### src/rtl/attribute_list_parser.sv
// Parses the name=value attribute list that follows a tag name and emits one typed record per attribute.
// Optional build macro ATTR_PERCENT_EN adds att_is_percent for a trailing '%' on decimal values.
module attribute_list_parser #(
  parameter int VAL_WIDTH  = 16,
  parameter int MAX_DIGITS = 6,
  parameter int TYPE_WIDTH = 4
) (
  input  logic                  clock,
  input  logic                  reset,
  input  logic                  enable,
  input  logic [7:0]            char,
  input  logic                  char_valid,
  output logic                  next_char,
  output logic                  att_valid,
  output logic [TYPE_WIDTH-1:0] att_type,
  output logic [VAL_WIDTH-1:0]  att_value,
  output logic                  att_is_hex,
  output logic                  att_overflow,
  output logic                  has_finished
`ifdef ATTR_PERCENT_EN
  ,
  output logic                  att_is_percent
`endif
);

  localparam logic [TYPE_WIDTH-1:0] ATT_NONE     = 0;
  localparam logic [TYPE_WIDTH-1:0] ATT_COLOR    = 1;
  localparam logic [TYPE_WIDTH-1:0] ATT_SIZE     = 2;
  localparam logic [TYPE_WIDTH-1:0] ATT_SRC      = 3;
  localparam logic [TYPE_WIDTH-1:0] ATT_WIDTH    = 4;
  localparam logic [TYPE_WIDTH-1:0] ATT_HEIGHT   = 5;
  localparam logic [TYPE_WIDTH-1:0] ATT_HREF     = 6;
  localparam logic [TYPE_WIDTH-1:0] ATT_BG       = 7;
  localparam logic [TYPE_WIDTH-1:0] ATT_BORDER   = 8;
  localparam logic [TYPE_WIDTH-1:0] ATT_PADDING  = 9;
  localparam logic [TYPE_WIDTH-1:0] ATT_POSITION = 10;
  localparam logic [TYPE_WIDTH-1:0] ATT_MARGIN   = 11;

  localparam int W2 = VAL_WIDTH + 5;
  localparam int NW = $clog2(MAX_DIGITS + 1);

  typedef enum logic [2:0] {
    S_SKIP_WS, S_NAME, S_VALUE_OPEN, S_VALUE, S_EMIT, S_DONE
  } state_t;

  state_t                state_q, state_d;
  logic [7:0]            c0_q, c0_d, c1_q, c1_d, quote_q, quote_d;
  logic [TYPE_WIDTH-1:0] type_q, type_d;
  logic [VAL_WIDTH-1:0]  acc_q, acc_d;
  logic [NW-1:0]         ndig_q, ndig_d;
  logic                  hex_q, hex_d, ovf_q, ovf_d;
  logic [TYPE_WIDTH-1:0] att_type_q, att_type_d;
  logic [VAL_WIDTH-1:0]  att_value_q, att_value_d;
  logic                  att_hex_q, att_hex_d, att_ovf_q, att_ovf_d;
  logic                  done_q, done_d;
`ifdef ATTR_PERCENT_EN
  logic                  pct_q, pct_d, att_pct_q, att_pct_d;
`endif

  // Character classes of the current input
  logic       is_ws, is_term, is_letter, is_quote, is_dec, is_hexd, is_digit;
  logic [7:0] lc;
  logic [3:0] dig;
  logic [W2-1:0] wide;
  logic       consume;

  // First two name letters pick the attribute; bgcolor and background both map to BG.
  function automatic logic [TYPE_WIDTH-1:0] classify(input logic [7:0] a, input logic [7:0] b);
    logic [TYPE_WIDTH-1:0] t;
    t = ATT_NONE;
    case (a)
      "c": t = ATT_COLOR;
      "s": t = (b == "i") ? ATT_SIZE : (b == "r") ? ATT_SRC : ATT_NONE;
      "w": t = ATT_WIDTH;
      "h": t = (b == "e") ? ATT_HEIGHT : (b == "r") ? ATT_HREF : ATT_NONE;
      "b": t = (b == "a" || b == "g") ? ATT_BG : (b == "o") ? ATT_BORDER : ATT_NONE;
      "p": t = (b == "a") ? ATT_PADDING : (b == "o") ? ATT_POSITION : ATT_NONE;
      "m": t = ATT_MARGIN;
      default: t = ATT_NONE;
    endcase
    return t;
  endfunction

  always_comb begin
    is_ws     = (char == 8'h20) || (char == 8'h09) || (char == 8'h0d) || (char == 8'h0a);
    is_term   = (char == ">") || (char == "/");
    lc        = (char inside {[8'h41:8'h5a]}) ? (char | 8'h20) : char;
    is_letter = lc inside {[8'h61:8'h7a]};
    is_quote  = (char == 8'h22) || (char == 8'h27);
    is_dec    = char inside {[8'h30:8'h39]};
    is_hexd   = is_dec || (lc inside {[8'h61:8'h66]});
    is_digit  = hex_q ? is_hexd : is_dec;
    // '0'..'9' carry their value in the low nibble; a-f/A-F have low nibble 1..6.
    dig       = is_dec ? char[3:0] : (char[3:0] + 4'd9);
    wide      = hex_q ? {1'b0, acc_q, 4'd0} : (W2'(acc_q) * W2'(10));
    wide      = wide + W2'(dig);
  end

  always_comb begin
    state_d     = state_q;
    c0_d        = c0_q;
    c1_d        = c1_q;
    quote_d     = quote_q;
    type_d      = type_q;
    acc_d       = acc_q;
    ndig_d      = ndig_q;
    hex_d       = hex_q;
    ovf_d       = ovf_q;
    att_type_d  = att_type_q;
    att_value_d = att_value_q;
    att_hex_d   = att_hex_q;
    att_ovf_d   = att_ovf_q;
    done_d      = done_q;
`ifdef ATTR_PERCENT_EN
    pct_d       = pct_q;
    att_pct_d   = att_pct_q;
`endif
    consume     = 1'b0;

    if (enable) begin
      case (state_q)
        S_SKIP_WS: if (char_valid) begin
          consume = 1'b1;
          if (is_term) begin
            state_d = S_DONE;
            done_d  = 1'b1;
          end else if (is_letter) begin
            c0_d    = lc;
            c1_d    = 8'd0;
            state_d = S_NAME;
          end
        end
        S_NAME: if (char_valid) begin
          if (is_letter) begin
            consume = 1'b1;
            if (c1_q == 8'd0) c1_d = lc;
          end else if (char == "=") begin
            consume = 1'b1;
            type_d  = classify(c0_q, c1_q);
            state_d = S_VALUE_OPEN;
          end else if (is_ws || is_term) begin
            state_d = S_SKIP_WS;
          end else begin
            consume = 1'b1;
          end
        end
        S_VALUE_OPEN: if (char_valid) begin
          if (is_quote && quote_q == 8'd0 && !hex_q) begin
            consume = 1'b1;
            quote_d = char;
          end else if (char == "#" && !hex_q) begin
            consume = 1'b1;
            hex_d   = 1'b1;
          end else begin
            state_d = S_VALUE;
          end
        end
        S_VALUE: if (char_valid) begin
          if (is_digit) begin
            consume = 1'b1;
            if (ndig_q == NW'(MAX_DIGITS)) begin
              ovf_d = 1'b1;
            end else begin
              ndig_d = ndig_q + 1'b1;
              if (wide[W2-1:VAL_WIDTH] != '0) begin
                acc_d = '1;
                ovf_d = 1'b1;
              end else begin
                acc_d = wide[VAL_WIDTH-1:0];
              end
            end
`ifdef ATTR_PERCENT_EN
          end else if (char == "%" && !hex_q && ndig_q != '0 && !pct_q) begin
            consume = 1'b1;
            pct_d   = 1'b1;
`endif
          end else if (quote_q != 8'd0 && char != quote_q) begin
            consume = 1'b1;
          end else begin
            // Closing quote is eaten; an unquoted terminator is left for SKIP_WS.
            consume = (quote_q != 8'd0);
            state_d = S_EMIT;
            if (type_q != ATT_NONE) begin
              att_type_d  = type_q;
              att_value_d = acc_q;
              att_hex_d   = hex_q;
              att_ovf_d   = ovf_q;
`ifdef ATTR_PERCENT_EN
              att_pct_d   = pct_q;
`endif
            end
          end
        end
        S_EMIT: begin
          state_d = S_SKIP_WS;
          acc_d   = '0;
          ndig_d  = '0;
          hex_d   = 1'b0;
          ovf_d   = 1'b0;
          quote_d = 8'd0;
          type_d  = ATT_NONE;
`ifdef ATTR_PERCENT_EN
          pct_d   = 1'b0;
`endif
        end
        default: ;
      endcase
    end
  end

  always_ff @(posedge clock or posedge reset) begin
    if (reset) begin
      state_q     <= S_SKIP_WS;
      c0_q        <= 8'd0;
      c1_q        <= 8'd0;
      quote_q     <= 8'd0;
      type_q      <= ATT_NONE;
      acc_q       <= '0;
      ndig_q      <= '0;
      hex_q       <= 1'b0;
      ovf_q       <= 1'b0;
      att_type_q  <= ATT_NONE;
      att_value_q <= '0;
      att_hex_q   <= 1'b0;
      att_ovf_q   <= 1'b0;
      done_q      <= 1'b0;
`ifdef ATTR_PERCENT_EN
      pct_q       <= 1'b0;
      att_pct_q   <= 1'b0;
`endif
    end else begin
      state_q     <= state_d;
      c0_q        <= c0_d;
      c1_q        <= c1_d;
      quote_q     <= quote_d;
      type_q      <= type_d;
      acc_q       <= acc_d;
      ndig_q      <= ndig_d;
      hex_q       <= hex_d;
      ovf_q       <= ovf_d;
      att_type_q  <= att_type_d;
      att_value_q <= att_value_d;
      att_hex_q   <= att_hex_d;
      att_ovf_q   <= att_ovf_d;
      done_q      <= done_d;
`ifdef ATTR_PERCENT_EN
      pct_q       <= pct_d;
      att_pct_q   <= att_pct_d;
`endif
    end
  end

  // Pulse is gated by enable so a frozen EMIT holds the record back until enable returns.
  assign next_char    = consume;
  assign att_valid    = (state_q == S_EMIT) && enable && (type_q != ATT_NONE);
  assign att_type     = att_type_q;
  assign att_value    = att_value_q;
  assign att_is_hex   = att_hex_q;
  assign att_overflow = att_ovf_q;
  assign has_finished = done_q;
`ifdef ATTR_PERCENT_EN
  assign att_is_percent = att_pct_q;
`endif

endmodule

### config.mk
export PLATFORM = ihp-sg13g2
export DESIGN_NAME = attribute_list_parser
export DESIGN_NICKNAME = d
export VERILOG_FILES = /design/src/rtl/attribute_list_parser.sv
export SDC_FILE = /design/constraint.sdc
export NUM_CORES = 1
export LEC_CHECK = 0
export BUFFER_PORTS_ARGS = -buffer_cell sg13g2_buf_2
export CAP_MARGIN = 40
export CELL_PAD_IN_SITES_DETAIL_PLACEMENT = 1
export CELL_PAD_IN_SITES_GLOBAL_PLACEMENT = 1
export CORE_MARGIN = 20
export CORE_UTILIZATION = 45
export CTS_CLUSTER_SIZE = 8
export DETAILED_ROUTE_END_ITERATION = 10
export PLACE_DENSITY = 0.84
export SETUP_SLACK_MARGIN = 0.02
export SYNTH_ARGS = -nofsm -noshare
export SYNTH_HDL_FRONTEND = slang
export SYNTH_SLANG_ARGS = --single-unit
### constraint.sdc
create_clock -name clock -period 3.15 [get_ports clock]
set_clock_uncertainty 0.15 [all_clocks]
set_input_delay 0.945 -clock clock [delete_from_list [all_inputs] [get_ports clock]]
set_output_delay 0.945 -clock clock [all_outputs]
set_load 0.05 [all_outputs]
### ihp-sg13g2_excerpts/config.mk
# From ihp-sg13g2/config.mk (excerpt)
# A value set with ?= is a default, which the design's own settings replace.
export DONT_USE_CELLS += \
sg13g2_lgcp_1 \
sg13g2_sighold \
sg13g2_slgcp_1 \
sg13g2_dfrbp_2
export IO_PLACER_V ?= Metal2
export IO_PLACER_H ?= Metal3
export CORE_MARGIN ?= 17.5
export PLACE_DENSITY ?= 0.65
export MIN_ROUTING_LAYER    ?= Metal2
export MAX_ROUTING_LAYER    ?= Metal5
### ihp-sg13g2_excerpts/tech.lef
# From ihp-sg13g2/lef/sg13g2_tech.lef (excerpt)
LAYER Metal2
  TYPE ROUTING ;
  DIRECTION VERTICAL ;
  PITCH 0.48 ;
  WIDTH 0.20 ;
END Metal2
LAYER Metal3
  TYPE ROUTING ;
  DIRECTION HORIZONTAL ;
  PITCH 0.42 ;
  WIDTH 0.20 ;
END Metal3
LAYER Metal4
  TYPE ROUTING ;
  DIRECTION VERTICAL ;
  PITCH 0.48 ;
  WIDTH 0.20 ;
END Metal4
LAYER Metal5
  TYPE ROUTING ;
  DIRECTION HORIZONTAL ;
  PITCH 0.42 ;
  WIDTH 0.20 ;
END Metal5
# From ihp-sg13g2/lef/sg13g2_stdcell.lef (excerpt)
SITE CoreSite
  CLASS CORE ;
  SIZE 0.48 BY 3.78 ;
END CoreSite
### ihp-sg13g2_excerpts/setRC.tcl
# From ihp-sg13g2/setRC.tcl (excerpt)
# kohm/um and pF/um, for estimates until the routed wires are extracted.
set_layer_rc -layer Metal2 -resistance 2.53519E-03 -capacitance 1.69121E-04
set_layer_rc -layer Metal3 -resistance 1.54329E-03 -capacitance 1.82832E-04
set_layer_rc -layer Metal4 -resistance 6.31424E-04 -capacitance 1.66454E-04
set_layer_rc -layer Metal5 -resistance 6.84051E-04 -capacitance 8.57431E-05
set_wire_rc -signal -resistance 2.07259E-03 -capacitance 1.73072E-04
set_wire_rc -clock -resistance 2.48603E-03 -capacitance 1.44812E-04
### ihp-sg13g2_excerpts/cells.lib
/* Excerpt of the cell library that the flow read, with its values unchanged. Cells: for some kinds
   of gate, the type with the most total area after synthesis of the first run. It also covers part
   of the worst setup path after synthesis of the first run. Delay tables are given for some arcs of
   that path, cut to the rows and columns near its slews and loads. Where several tables fit an
   arc's edges, the slowest sets its delay; tables that set no delay on this path are left out.
   Everything else is left out. */
/* ihp-sg13g2/lib/sg13g2_stdcell_typ_1p20V_25C.lib */
library (sg13g2_stdcell_typ_1p20V_25C) {
  delay_model : table_lookup;
  capacitive_load_unit (1,pf);
  leakage_power_unit : "1pW";
  time_unit : "1ns";
  voltage_unit : "1V";
  input_threshold_pct_fall : 50;
  input_threshold_pct_rise : 50;
  nom_temperature : 25;
  nom_voltage : 1.2;
  output_threshold_pct_fall : 50;
  output_threshold_pct_rise : 50;
  slew_lower_threshold_pct_fall : 20;
  slew_lower_threshold_pct_rise : 20;
  slew_upper_threshold_pct_fall : 80;
  slew_upper_threshold_pct_rise : 80;
  operating_conditions (sg13g2_stdcell_typ_1p20V_25C) {
    process : 1;
    temperature : 25;
    voltage : 1.2;
  }
  lu_table_template (TIMING_DELAY_7x7ds1) {
    variable_1 : input_net_transition;
    variable_2 : total_output_net_capacitance;
  }
  cell (sg13g2_a21oi_1) {
    area : 9.072;
    cell_leakage_power : 114.477;
    pin (Y) {
      direction : "output";
      function : "!((A1*A2)+B1)";
    }
    pin (A1) {
      direction : "input";
      capacitance : 0.00301392;
    }
    pin (A2) {
      direction : "input";
      capacitance : 0.00304949;
    }
    pin (B1) {
      direction : "input";
      capacitance : 0.00287829;
    }
  }
  cell (sg13g2_a221oi_1) {
    area : 14.5152;
    pin (Y) {
      direction : "output";
      function : "!((A1*A2)+(B1*B2)+C1)";
      timing () {
        related_pin : "A2";
        timing_sense : negative_unate;
        timing_type : combinational;
        when : "(A1 * B1 * !B2 * !C1)";
        cell_rise (TIMING_DELAY_7x7ds1) {
          index_1 ("0.0186, 0.0966, 0.174");
          index_2 ("0.001, 0.0234");
          values ( \
            "0.118621, 0.318279", \
            "0.148888, 0.349803", \
            "0.16945, 0.373222" \
          );
        }
      }
    }
    pin (A1) {
      direction : "input";
      capacitance : 0.00296655;
    }
    pin (A2) {
      direction : "input";
      capacitance : 0.00300247;
    }
    pin (B1) {
      direction : "input";
      capacitance : 0.00292453;
    }
    pin (B2) {
      direction : "input";
      capacitance : 0.00302059;
    }
    pin (C1) {
      direction : "input";
      capacitance : 0.0028559;
    }
  }
  cell (sg13g2_and2_1) {
    area : 9.072;
    pin (X) {
      direction : "output";
      function : "(A*B)";
      timing () {
        related_pin : "B";
        timing_sense : positive_unate;
        timing_type : combinational;
        cell_rise (TIMING_DELAY_7x7ds1) {
          index_1 ("0.0186, 0.0966, 0.174, 0.3294");
          index_2 ("0.001, 0.0234");
          values ( \
            "0.0708644, 0.139707", \
            "0.101782, 0.171414", \
            "0.12286, 0.19369", \
            "0.153264, 0.226618" \
          );
        }
      }
    }
    pin (A) {
      direction : "input";
      capacitance : 0.00254256;
    }
    pin (B) {
      direction : "input";
      capacitance : 0.00253612;
    }
  }
  cell (sg13g2_buf_4) {
    area : 14.5152;
    pin (X) {
      direction : "output";
      function : "A";
      timing () {
        related_pin : "A";
        timing_sense : positive_unate;
        timing_type : combinational;
        cell_rise (TIMING_DELAY_7x7ds1) {
          index_1 ("0.0186, 0.0966");
          index_2 ("0.001, 0.0936");
          values ( \
            "0.0708627, 0.146472", \
            "0.112562, 0.189354" \
          );
        }
      }
    }
    pin (A) {
      direction : "input";
      capacitance : 0.00370215;
    }
  }
  cell (sg13g2_dfrbpq_1) {
    area : 48.9888;
    cell_leakage_power : 510.516;
    pin (Q) {
      direction : "output";
      function : "IQ";
    }
    pin (CLK) {
      direction : "input";
      capacitance : 0.00276968;
    }
    pin (D) {
      direction : "input";
      capacitance : 0.00141962;
    }
    pin (RESET_B) {
      direction : "input";
      capacitance : 0.00508666;
    }
    ff (IQ,IQN) {
      clear : "RESET_B'";
      clocked_on : "CLK";
      next_state : "D";
    }
  }
  cell (sg13g2_nand2_1) {
    area : 7.2576;
    cell_leakage_power : 81.2456;
    pin (Y) {
      direction : "output";
      function : "!(A*B)";
      timing () {
        related_pin : "B";
        timing_sense : negative_unate;
        timing_type : combinational;
        cell_fall (TIMING_DELAY_7x7ds1) {
          index_1 ("0.0186, 0.0966");
          index_2 ("0.001, 0.0234, 0.039");
          values ( \
            "0.0350609, 0.128175, 0.191859", \
            "0.0596944, 0.16506, 0.229528" \
          );
        }
      }
    }
    pin (A) {
      direction : "input";
      capacitance : 0.00288593;
    }
    pin (B) {
      direction : "input";
      capacitance : 0.00297812;
    }
  }
  cell (sg13g2_nor2_1) {
    area : 7.2576;
    cell_leakage_power : 82.9235;
    pin (Y) {
      direction : "output";
      function : "!(A+B)";
      timing () {
        related_pin : "B";
        timing_sense : negative_unate;
        timing_type : combinational;
        cell_rise (TIMING_DELAY_7x7ds1) {
          index_1 ("0.0186, 0.0966");
          index_2 ("0.001, 0.0234, 0.039, 0.0648");
          values ( \
            "0.0354437, 0.167884, 0.257977, 0.406183", \
            "0.0583183, 0.203188, 0.293381, 0.442158" \
          );
        }
      }
    }
    pin (A) {
      direction : "input";
      capacitance : 0.00304068;
    }
    pin (B) {
      direction : "input";
      capacitance : 0.00291906;
    }
  }
  cell (sg13g2_o21ai_1) {
    area : 9.072;
    cell_leakage_power : 126.64;
    pin (Y) {
      direction : "output";
      function : "!((A1+A2)*B1)";
      timing () {
        related_pin : "A1";
        timing_sense : negative_unate;
        timing_type : combinational;
        cell_fall (TIMING_DELAY_7x7ds1) {
          index_1 ("0.0186, 0.0966");
          index_2 ("0.001, 0.0234");
          values ( \
            "0.0463427, 0.141384", \
            "0.0732122, 0.176555" \
          );
        }
      }
    }
    pin (A1) {
      direction : "input";
      capacitance : 0.00337155;
    }
    pin (A2) {
      direction : "input";
      capacitance : 0.0033406;
    }
    pin (B1) {
      direction : "input";
      capacitance : 0.00320963;
    }
  }
}
=== After elaboration in Yosys (flattened, before gate mapping) ===
Index checks and enable logic that the tools add are counted.

* Shift operators: 0
* Muxes and demuxes: 72
* Bitwise operators: 3
* Eq/ne operators: 50
* Reductions and logical operators: 40
* Multipliers: 1
* Divide/modulo/power cells: 0
* Magnitude comparators: 7
* Add/sub/neg operators: 3

{| class="wikitable"
|+ Operator list
! operator !! number
|-
| $eq A8 B7 Y1 const B || 13
|-
| $mux W16 || 4
|-
| $mux W8 || 8
|-
| $eq A8 B6 Y1 const B || 7
|-
| $mux W3 || 18
|-
| $ne A2 B2 Y1 const B || 18
|-
| $mux W4 || 8
|-
| $pmux W16 S2 || 1
|-
| $pmux W8 S2 || 2
|-
| $pmux W4 S7 || 1
|-
| $reduce_and A5 Y1 || 5
|-
| $eq A8 B4 Y1 const B || 3
|-
| $le A8 B7 Y1 const B || 3
|-
| $add A20 B4 Y21 || 1
|-
| $mux W1 || 20
|-
| $mux W20 || 1
|-
| $mul A16 B3 Y19 const B || 1
|-
| $ge A8 B7 Y1 const B || 2
|-
| $logic_not A8 Y1 || 2
|-
| $pmux W3 S5 || 1
|-
| $reduce_and A13 Y1 || 1
|-
| $logic_and A1 B1 Y1 || 10
|-
| $reduce_bool A5 Y1 || 2
|-
| $ne A3 B3 Y1 const B || 3
|-
| 24 further kinds || 41
|}

* Latch bits: 0
* RAM bits: 0
* Register bits: 75
* Bits in read-only memories: 0
* Output and inout bits: 25
* Memories kept: 0
* Logic and storage cells: 190
* Bits of input ports: 12

=== Depth between registers and ports, before layout ===
Gate-level depths: netlist of the first run.

* Depth in word-level cells: 11
* Gate-level depth with buffers: 17
* Gate-level depth less buffers: 11

=== Least setup slack after synthesis of the first run ===
Ideal clock, no wire load.

* Path type: input-to-output
* Start point: input char[5]
* End point: output next_char
* Arrival time: 2.195 ns
* Stages on the path: 11
* Required time: 2.055 ns
* Buffers on the path: 2
* Setup slack: -0.140 ns
* Path through: buf_4 > and2_1 > buf_2 > nand2_1 > a21o_1 > a221oi_1 > and2_1 > o21ai_1 > nor2_1 > nor3_1 > nor2_1

* Longest elaborated chain between the ends: 11
* Elaborated cells on any way between the ends: 47
* Classes of those cells: order compare (7); eq/ne (11); mux (14); reduce/logical (15)

{| class="wikitable"
|+ RTL lines
! what !! RTL line !! text
|-
| start: declaration || 11 || <nowiki>input logic [7:0] char,</nowiki>
|-
| $ge A8 B7 Y1, or another cell as far along || 87 || <nowiki>lc = (char inside {[8'h41:8'h5a]}) ? (char | 8'h20) : char;</nowiki>
|-
| $logic_and A1 B1 Y1 / $logic_or A1 B1 Y1 (equally long branches) || 87, 85 ||
|-
| $mux W6 / $logic_or A1 B1 Y1 (equally long branches) || 87, 85 ||
|-
| $ge A8 B7 Y1, or another cell as far along || 88, 91 ||
|-
| $logic_and A1 B1 Y1 / $logic_or A1 B1 Y1 (equally long branches) || 91, 141 ||
|-
| $logic_or A1 B1 Y1 / $mux W1 (equally long branches) || 91, 141 ||
|-
| $mux W1, on equally long branches || 92, 137 ||
|-
| $mux W1, on equally long branches || 159, 134 ||
|-
| $mux W1, on equally long branches || 158, 133 ||
|-
| $pmux W1 S4 * || 121 || <nowiki>case (state_q)</nowiki>
|-
| $mux W1 * || 120 || <nowiki>if (enable) begin</nowiki>
|-
| end: declaration || 13 || <nowiki>output logic next_char,</nowiki>
|}

Mark *: on every way between the ends. The rest lies on a longest branch, timed or not.

=== Final worst setup path of the first run ===
* Start point: input char[7]
* End point: output next_char

Same word-level chain as after synthesis.

=== The excerpt's cells in the synthesized netlist of the first run ===
{| class="wikitable"
|+ Cells by type
! library cell !! number !! area of all instances (µm²)
|-
| dfrbpq_1 || 75 || 3674.2
|-
| o21ai_1 || 88 || 798.3
|-
| nand2_1 || 95 || 689.5
|-
| a21oi_1 || 45 || 408.2
|-
| nor2_1 || 54 || 391.9
|-
| and2_1 || 33 || 299.4
|-
| a221oi_1 || 18 || 261.3
|-
| buf_4 || 9 || 130.6
|-
| types not in the excerpt (28) || 423 || 4482.0
|-
| total || 840 || 11135.4
|}

=== Slew, load and delay along the worst setup path after synthesis of the first run ===
Ideal clock, no wire load.

* Path type: input-to-output
* Input arrival: 0.9450 ns

{| class="wikitable"
|+ Arc by arc
! library cell !! timing arc !! transitions !! input transition (ns) !! load (pF) !! cell delay (ns) !! arrival at the output (ns)
|-
| buf_4 || A to X || rise to rise || 0.0000 || 0.0199 || 0.0763 || 1.0213
|-
| and2_1 || B to X || rise to rise || 0.0364 || 0.0027 || 0.0830 || 1.1044
|-
| buf_2 || A to X || rise to rise || 0.0256 || 0.0124 || 0.0768 || 1.1812
|-
| nand2_1 || B to Y || rise to fall || 0.0373 || 0.0082 || 0.0720 || 1.2532
|-
| a21o_1 || A1 to X || fall to fall || 0.0826 || 0.0030 || 0.1221 || 1.3753
|-
| a221oi_1 || A2 to Y || fall to rise || 0.0286 || 0.0080 || 0.1847 || 1.5601
|-
| and2_1 || B to X || rise to rise || 0.1700 || 0.0035 || 0.1295 || 1.6896
|-
| o21ai_1 || A1 to Y || rise to fall || 0.0319 || 0.0057 || 0.0712 || 1.7608
|-
| nor2_1 || B to Y || fall to rise || 0.0638 || 0.0030 || 0.0610 || 1.8218
|-
| nor3_1 || A to Y || rise to fall || 0.0521 || 0.0028 || 0.0460 || 1.8678
|-
| nor2_1 || B to Y || fall to rise || 0.0310 || 0.0500 || 0.3268 || 2.1946
|}

* Arrival time: 2.1946 ns
* Required time: 2.0550 ns
* Setup slack: -0.1396 ns

==> run summary, run 1 <==
Status = finished, violations left
Failing checks = fanout limit
Grt ovf = 0
I/O pins = 37
Hold Buf Count CTS = 0
Port bufs = 36
Clock buffer depth = 2
Wire length on Metal4 = 1250 um
Die Y = 197 um
Sequential share of the synthesized area = 33.0%
Synthesis warning total = 1
Avg WL per Cell = 28.4 um
DRC violations left = 0
Syn Nets = 852
Setup violators final = 0
Tapcell Cnt = 0
GRT Total Usage = 9.00%
Sum of negative setup slack = 0 ns
Kind of critical path = input pin to output pin
Antenna diodes = 0
Maxcap violations = 0
Crit path capture type = output pin
Worst-path clk slew = 0.03 ns
CTS Sinks = 75
Final Util = 52.4%
Crit-path most repeated cell = nor2_2
Post-Syn Area = 0.0111 mm^2
Final Cell Area = 0.0124 mm^2
Yosys cell types = 36
CP startpoint kind = input pin
Nets = 940
CTS HTree Levels = 4
Core area = 0.0237 mm^2
Peak VDD IR = 0.00610 V
Num CTS Buffers = 17
Slowest cell delay on critical path = 0.17 ns
Final slew viol count = 0
CP Cell Sequence = buf_16 -> nand2b_1 -> nor4_2 -> nand2_1 -> a221oi_1 -> and2_1 -> o21ai_1 -> nor2_2 -> nor3_2 -> nor2_2 -> buf_8
CTS Root Cell = buf_8
Worst-Skew Late Latency = 0.30 ns
Die ar. = 0.0389 mm^2
Max-fanout violation count = 1
Fillcell total = 1,730
Pleak = 672 nW
RSZ-0062 raised after global routing = true
Die W = 197 um
First-pass detailed-route iteration total = 4
Area grow syn2layout = 11.6%
Cells after Synth = 840
Worst-path fanout max = 4
Worst hold path class = register to register
RD Place Congestion = 0.505
Final hold slack = 0.130 ns
Largest net degree at the start of global routing = 17
Hold Vio Cnt, Final = 0
Vias post-DR = 6,452
Initial antenna violation count = 0
Main flop type after synthesis = dfrbpq_1
# rows = 40
Worst slew margin = 84.3%
Layout cell share with drive strength beyond 1 = 9.13%
Most common cell after layout, fill and taps aside = buf_1
CP arrival = 2.05 ns
Detailed Route WL = 26,400 um
CP max-delay cell = a221oi_1
Initial drt markers = 438
Fmax achieved = 0.318 GHz
Tmin final = 3.14 ns
Number of global-route vias before repair = 6,422
CTS tree = built
Worst reg2reg path depth = 13
Mean Syn Cell Area = 13.3 um^2
WL Metal3 = 10,200 um
Most frequent cells in the layout = buf_1 (97), nand2_1 (94), o21ai_1 (88), dfrbpq_1 (75), nor2_1 (51)
#FFs+latches synth = 75
First-pass GRT wire length = 41,800 um
Pwr dens = 469 mW/mm^2
Placed instance area = 0.0115 mm^2
Worst Tran Pin Value = 0.394 ns
Critical Path RT = 2.05 ns
Vias per cell = 6.93
Metal2 WL = 15,000 um
Routed Antenna Nets = 0
Overall Power = 5.83 mW
Final period util = 99.7%
Post-DP HPWL = 20,600 um
Hold depth = 1
Initial Utilization = 46.9%
synthesized netlist by cell type, types with 12 or more instances:
cell type | n | area, um^2
o21ai_1 | 88 | 798
xor2_1 | 24 | 348
or2_1 | 18 | 163
nor3_1 | 25 | 227
dfrbpq_1 | 75 | 3670
a22oi_1 | 36 | 391
a21oi_1 | 45 | 408
nor2b_1 | 22 | 200
a21o_1 | 15 | 191
inv_1 | 40 | 218
nand4_1 | 12 | 131
xnor2_1 | 17 | 247
nor4_1 | 27 | 294
buf_2 | 21 | 191
nand3_1 | 31 | 281
buf_1 | 42 | 305
mux2_1 | 19 | 345
nand2b_1 | 30 | 272
a221oi_1 | 18 | 261
nand2_1 | 95 | 689
and2_1 | 33 | 299
nor2_1 | 54 | 392
critical path: cells and delay by family:
kind	cells	cell delay [ns]
AO/OA/AOI/OAI	2	0.28
buffers and inverters	2	0.16
AND/OR/NAND/NOR	7	0.66
report_power, final:
part / total, mW / internal (mW) / switching, mW
clock: 1.09 / 0.764 / 0.327
combinational: 2.83 / 1.05 / 1.78
sequential: 1.91 / 1.68 / 0.230
routing by layer:
| layer | vias to the layer above | track usage, % | share of wire [%] |
|---|---|---|---|
| Metal1 | 3152 | - | - |
| Metal2 | 3068 | 25.0 | 57 |
| Metal3 | 232 | 12.4 | 39 |
| Metal4 | 0 | 0.0456 | 4.7 |
| Metal5 | - | 0 | 0 |
state kept, by name (all words and copies together), names as in the netlist, 3 cells and up:
register,count
quote_q,8
acc_q,16
state_q,3
c1_q,8
att_value,16
att_type,4
type_q,4
c0_q,8
ndig_q,3
cells by family (layout without fill, tap and decap cells):
kind of cell,after synthesis,count (layout),share of synthesized area (%)
simple gates,381,381,30.6
compound gates,206,206,18.9
buf+inv,118,209,9.04
flops,75,75,33.0
xor+xnor,41,41,5.34
mux,19,19,3.10
final timing paths:
kind	startpoint	to	slack [ns]
max	char[7]	next_char	0.009
min	c0_q[7]	c0_q[7]	0.13
max reg2reg	acc_q[4]	acc_q[10]	0.39
min reg2reg	c0_q[7]	c0_q[7]	0.13
max in group asynchronous	reset	c1_q[3]	1.40
min in group asynchronous	reset	att_type[2]	0.84
area by class of cell:
class                      instances  area [um^2]  share of cell area [%]
inverter                          40          218                    1.75
clock buffer                      17          749                    6.03
multi-input combinational        647         6500                    52.3
timing repair buffer             147         1260                    10.2
sequential                        75         3670                    29.5
clock inverter                     5         27.2                   0.219
stage by stage:
stage                     std cells  setup WS [ns]
after global routing            931        -0.0952
after CTS                       928         0.0311
final                           931        0.00922
after detailed placement        905        -0.0557
after global placement          905         0.0113
after floorplan                 840         0.0274
timing repair:
item / in CTS / in global routing
cloned: 0 / 0
resized for setup: 5 / 9
setup buffers: 1 / 3
endpoints found under the setup margin: 1 / 1
pin swaps: 1 / 10
Note: power is estimated with default switching activity, not from simulation.
==> run 2: changes to the inputs <==
PLACE_DENSITY = default   (was 0.84)
PLACE_DENSITY_LB_ADDON = 0.1   (was default)
==> run summary, run 2 (synthesis results as in run 1) <==
Port bufs = 36
Fmax achieved = 0.312 GHz
CTS Sinks = 75
Initial Utilization = 46.9%
Failing checks = fanout limit, setup timing
Hold Buf Count CTS = 0
Most frequent cells in the layout = buf_1 (119), nand2_1 (94), o21ai_1 (88), dfrbpq_1 (75), nor2_1 (51)
Hold depth = 1
Metal2 WL = 15,000 um
Nets = 951
Setup violators final = 1
Reg power frac = 32.5%
Num CTS Buffers = 17
First-pass detailed-route iteration total = 5
Tapcell Cnt = 0
I/O pins = 37
CP arrival = 2.11 ns
Area grow syn2layout = 12.5%
Worst hold path class = register to register
CTS tree = built
Switch share = 40.1%
Worst Tran Pin Value = 0.435 ns
Combinational power share = 48.5%
Maxcap violations = 0
R2r setup slk = 0.31 ns
Final period util = 102%
Initial antenna violation count = 0
Pleak = 668 nW
Fillcell total = 1,738
Final Util = 52.8%
CP startpoint kind = input pin
Die W = 197 um
Placed cells = 914
R2R Path Start = acc_q[5]
Reg2Reg Capture Point = acc_q[10]
Clock power share = 18.9%
Die Y = 197 um
Core area = 0.0237 mm^2
Tmin final = 3.21 ns
Die ar. = 0.0389 mm^2
Antenna diodes = 0
Final WS setup = -0.0571 ns
Vias per cell = 6.73
DRC violations left = 0
Worst-path clk slew = 0.03 ns
Max-fanout violation count = 1
Hold path endpoint = c0_q[7]
Largest net degree at the start of global routing = 17
Worst reg2reg path depth = 15
Sw Pwr = 2.34 mW
Worst slew margin = 82.7%
Post-DP HPWL = 21,100 um
Wire length on Metal4 = 854 um
Internal Power = 3.49 mW
Routed Antenna Nets = 0
Placed instance area = 0.0115 mm^2
Vias post-DR = 6,336
Number of global-route vias before repair = 6,602
Clock buffer depth = 2
CTS HTree Levels = 4
RSZ-0062 raised after global routing = true
Worst-Skew Late Latency = 0.30 ns
Detailed Route WL = 26,800 um
Initial drt markers = 414
CTS Root Cell = buf_8
Hold Path Origin = c0_q[7]
Final slew viol count = 0
Peak VDD IR = 0.00632 V
Grt ovf = 0
First-pass GRT wire length = 43,300 um
Layout cell share with drive strength beyond 1 = 7.86%
# rows = 40
Most common cell after layout, fill and taps aside = buf_1
Worst-path fanout max = 3
Overall Power = 5.83 mW
GRT Total Usage = 9.32%
Pwr dens = 465 mW/mm^2
Count of non-filler cells in the finished layout = 942
WL Metal3 = 11,000 um
Critical Path RT = 2.05 ns
Kind of critical path = input pin to output pin
Avg WL per Cell = 28.5 um
RD Place Congestion = 0.487
Final Cell Area = 0.0125 mm^2
Hold Vio Cnt, Final = 0
Crit path capture type = output pin
Status = finished, violations left
[run 2: cell types whose count changed in the layout (fill, tap and decap cells not counted)]
| cell | before | now |
|---|---|---|
| buf_1 | 97 | 119 |
| buf_16 | 17 | 18 |
| buf_2 | 41 | 32 |
| buf_4 | 5 | 0 |
| buf_8 | 4 | 6 |
[run 2: per-layer routing]
metal / vias up / share of wire, % / GRT usage, %
Metal1: 3181 / - / -
Metal3: 157 / 41 / 13.6
Metal4: 0 / 3.2 / 0.0342
Metal2: 2998 / 56 / 25.0
Metal5: - / 0 / 0
[run 2: stage by stage]
stage	setup TNS [ns]	hold slack, ns	worst slack (ns)
after global placement	-0.00606	0.113	-0.00606
after global routing	-0.141	0.143	-0.141
after CTS	0	0.134	0.0112
after floorplan	0	0.104	0.0274
final	-0.0571	0.131	-0.0571
after detailed placement	-0.233	0.126	-0.141
[run 2: worst max-delay path by stage]
stage                       start   endpoint  slack [ns]  cells after the start
after floorplan           char[5]  next_char        0.03                     11
after global routing      char[7]  next_char       -0.14                     11
final                     char[7]  next_char       -0.06                     11
after detailed placement  char[6]  next_char       -0.14                     11
after global placement    char[2]  next_char      -0.006                     12
after CTS                 char[6]  next_char        0.01                     11
[run 2: cell type report]
type | instances | area (um^2) | share of cell area [%]
flip-flops and latches | 75 | 3670 | 29.3
inverters | 40 | 218 | 1.74
clock buffers | 17 | 749 | 5.98
repair buffers | 158 | 1360 | 10.9
multi-input cells | 647 | 6500 | 51.9
clock inverters | 5 | 27.2 | 0.217
[run 2: critical path, cell delays in order]
cell and delay, ns:
buf_16 0.06, nand2b_1 0.11, nor4_2 0.16, nand2_1 0.09, a221oi_1 0.19, and2_1 0.14
o21ai_1 0.08, nor2_1 0.09, nor3_2 0.05, nor2_2 0.08, buf_8 0.11
[run 2: repair_timing]
item,4_1_cts,5_1_grt
setup buffers,5,1
gates resized for setup,15,1
setup endpoints to repair,1,1
pin swaps,12,5
[run 2: power groups by stage]
stage	registers, mW	logic [mW]	clock network (mW)
floorplan	1.80	2.31	0
CTS	1.90	2.81	1.12
global route	1.93	3.14	1.16
finish	1.90	2.83	1.10
global placement	1.89	2.66	0
detailed placement	1.91	2.77	0
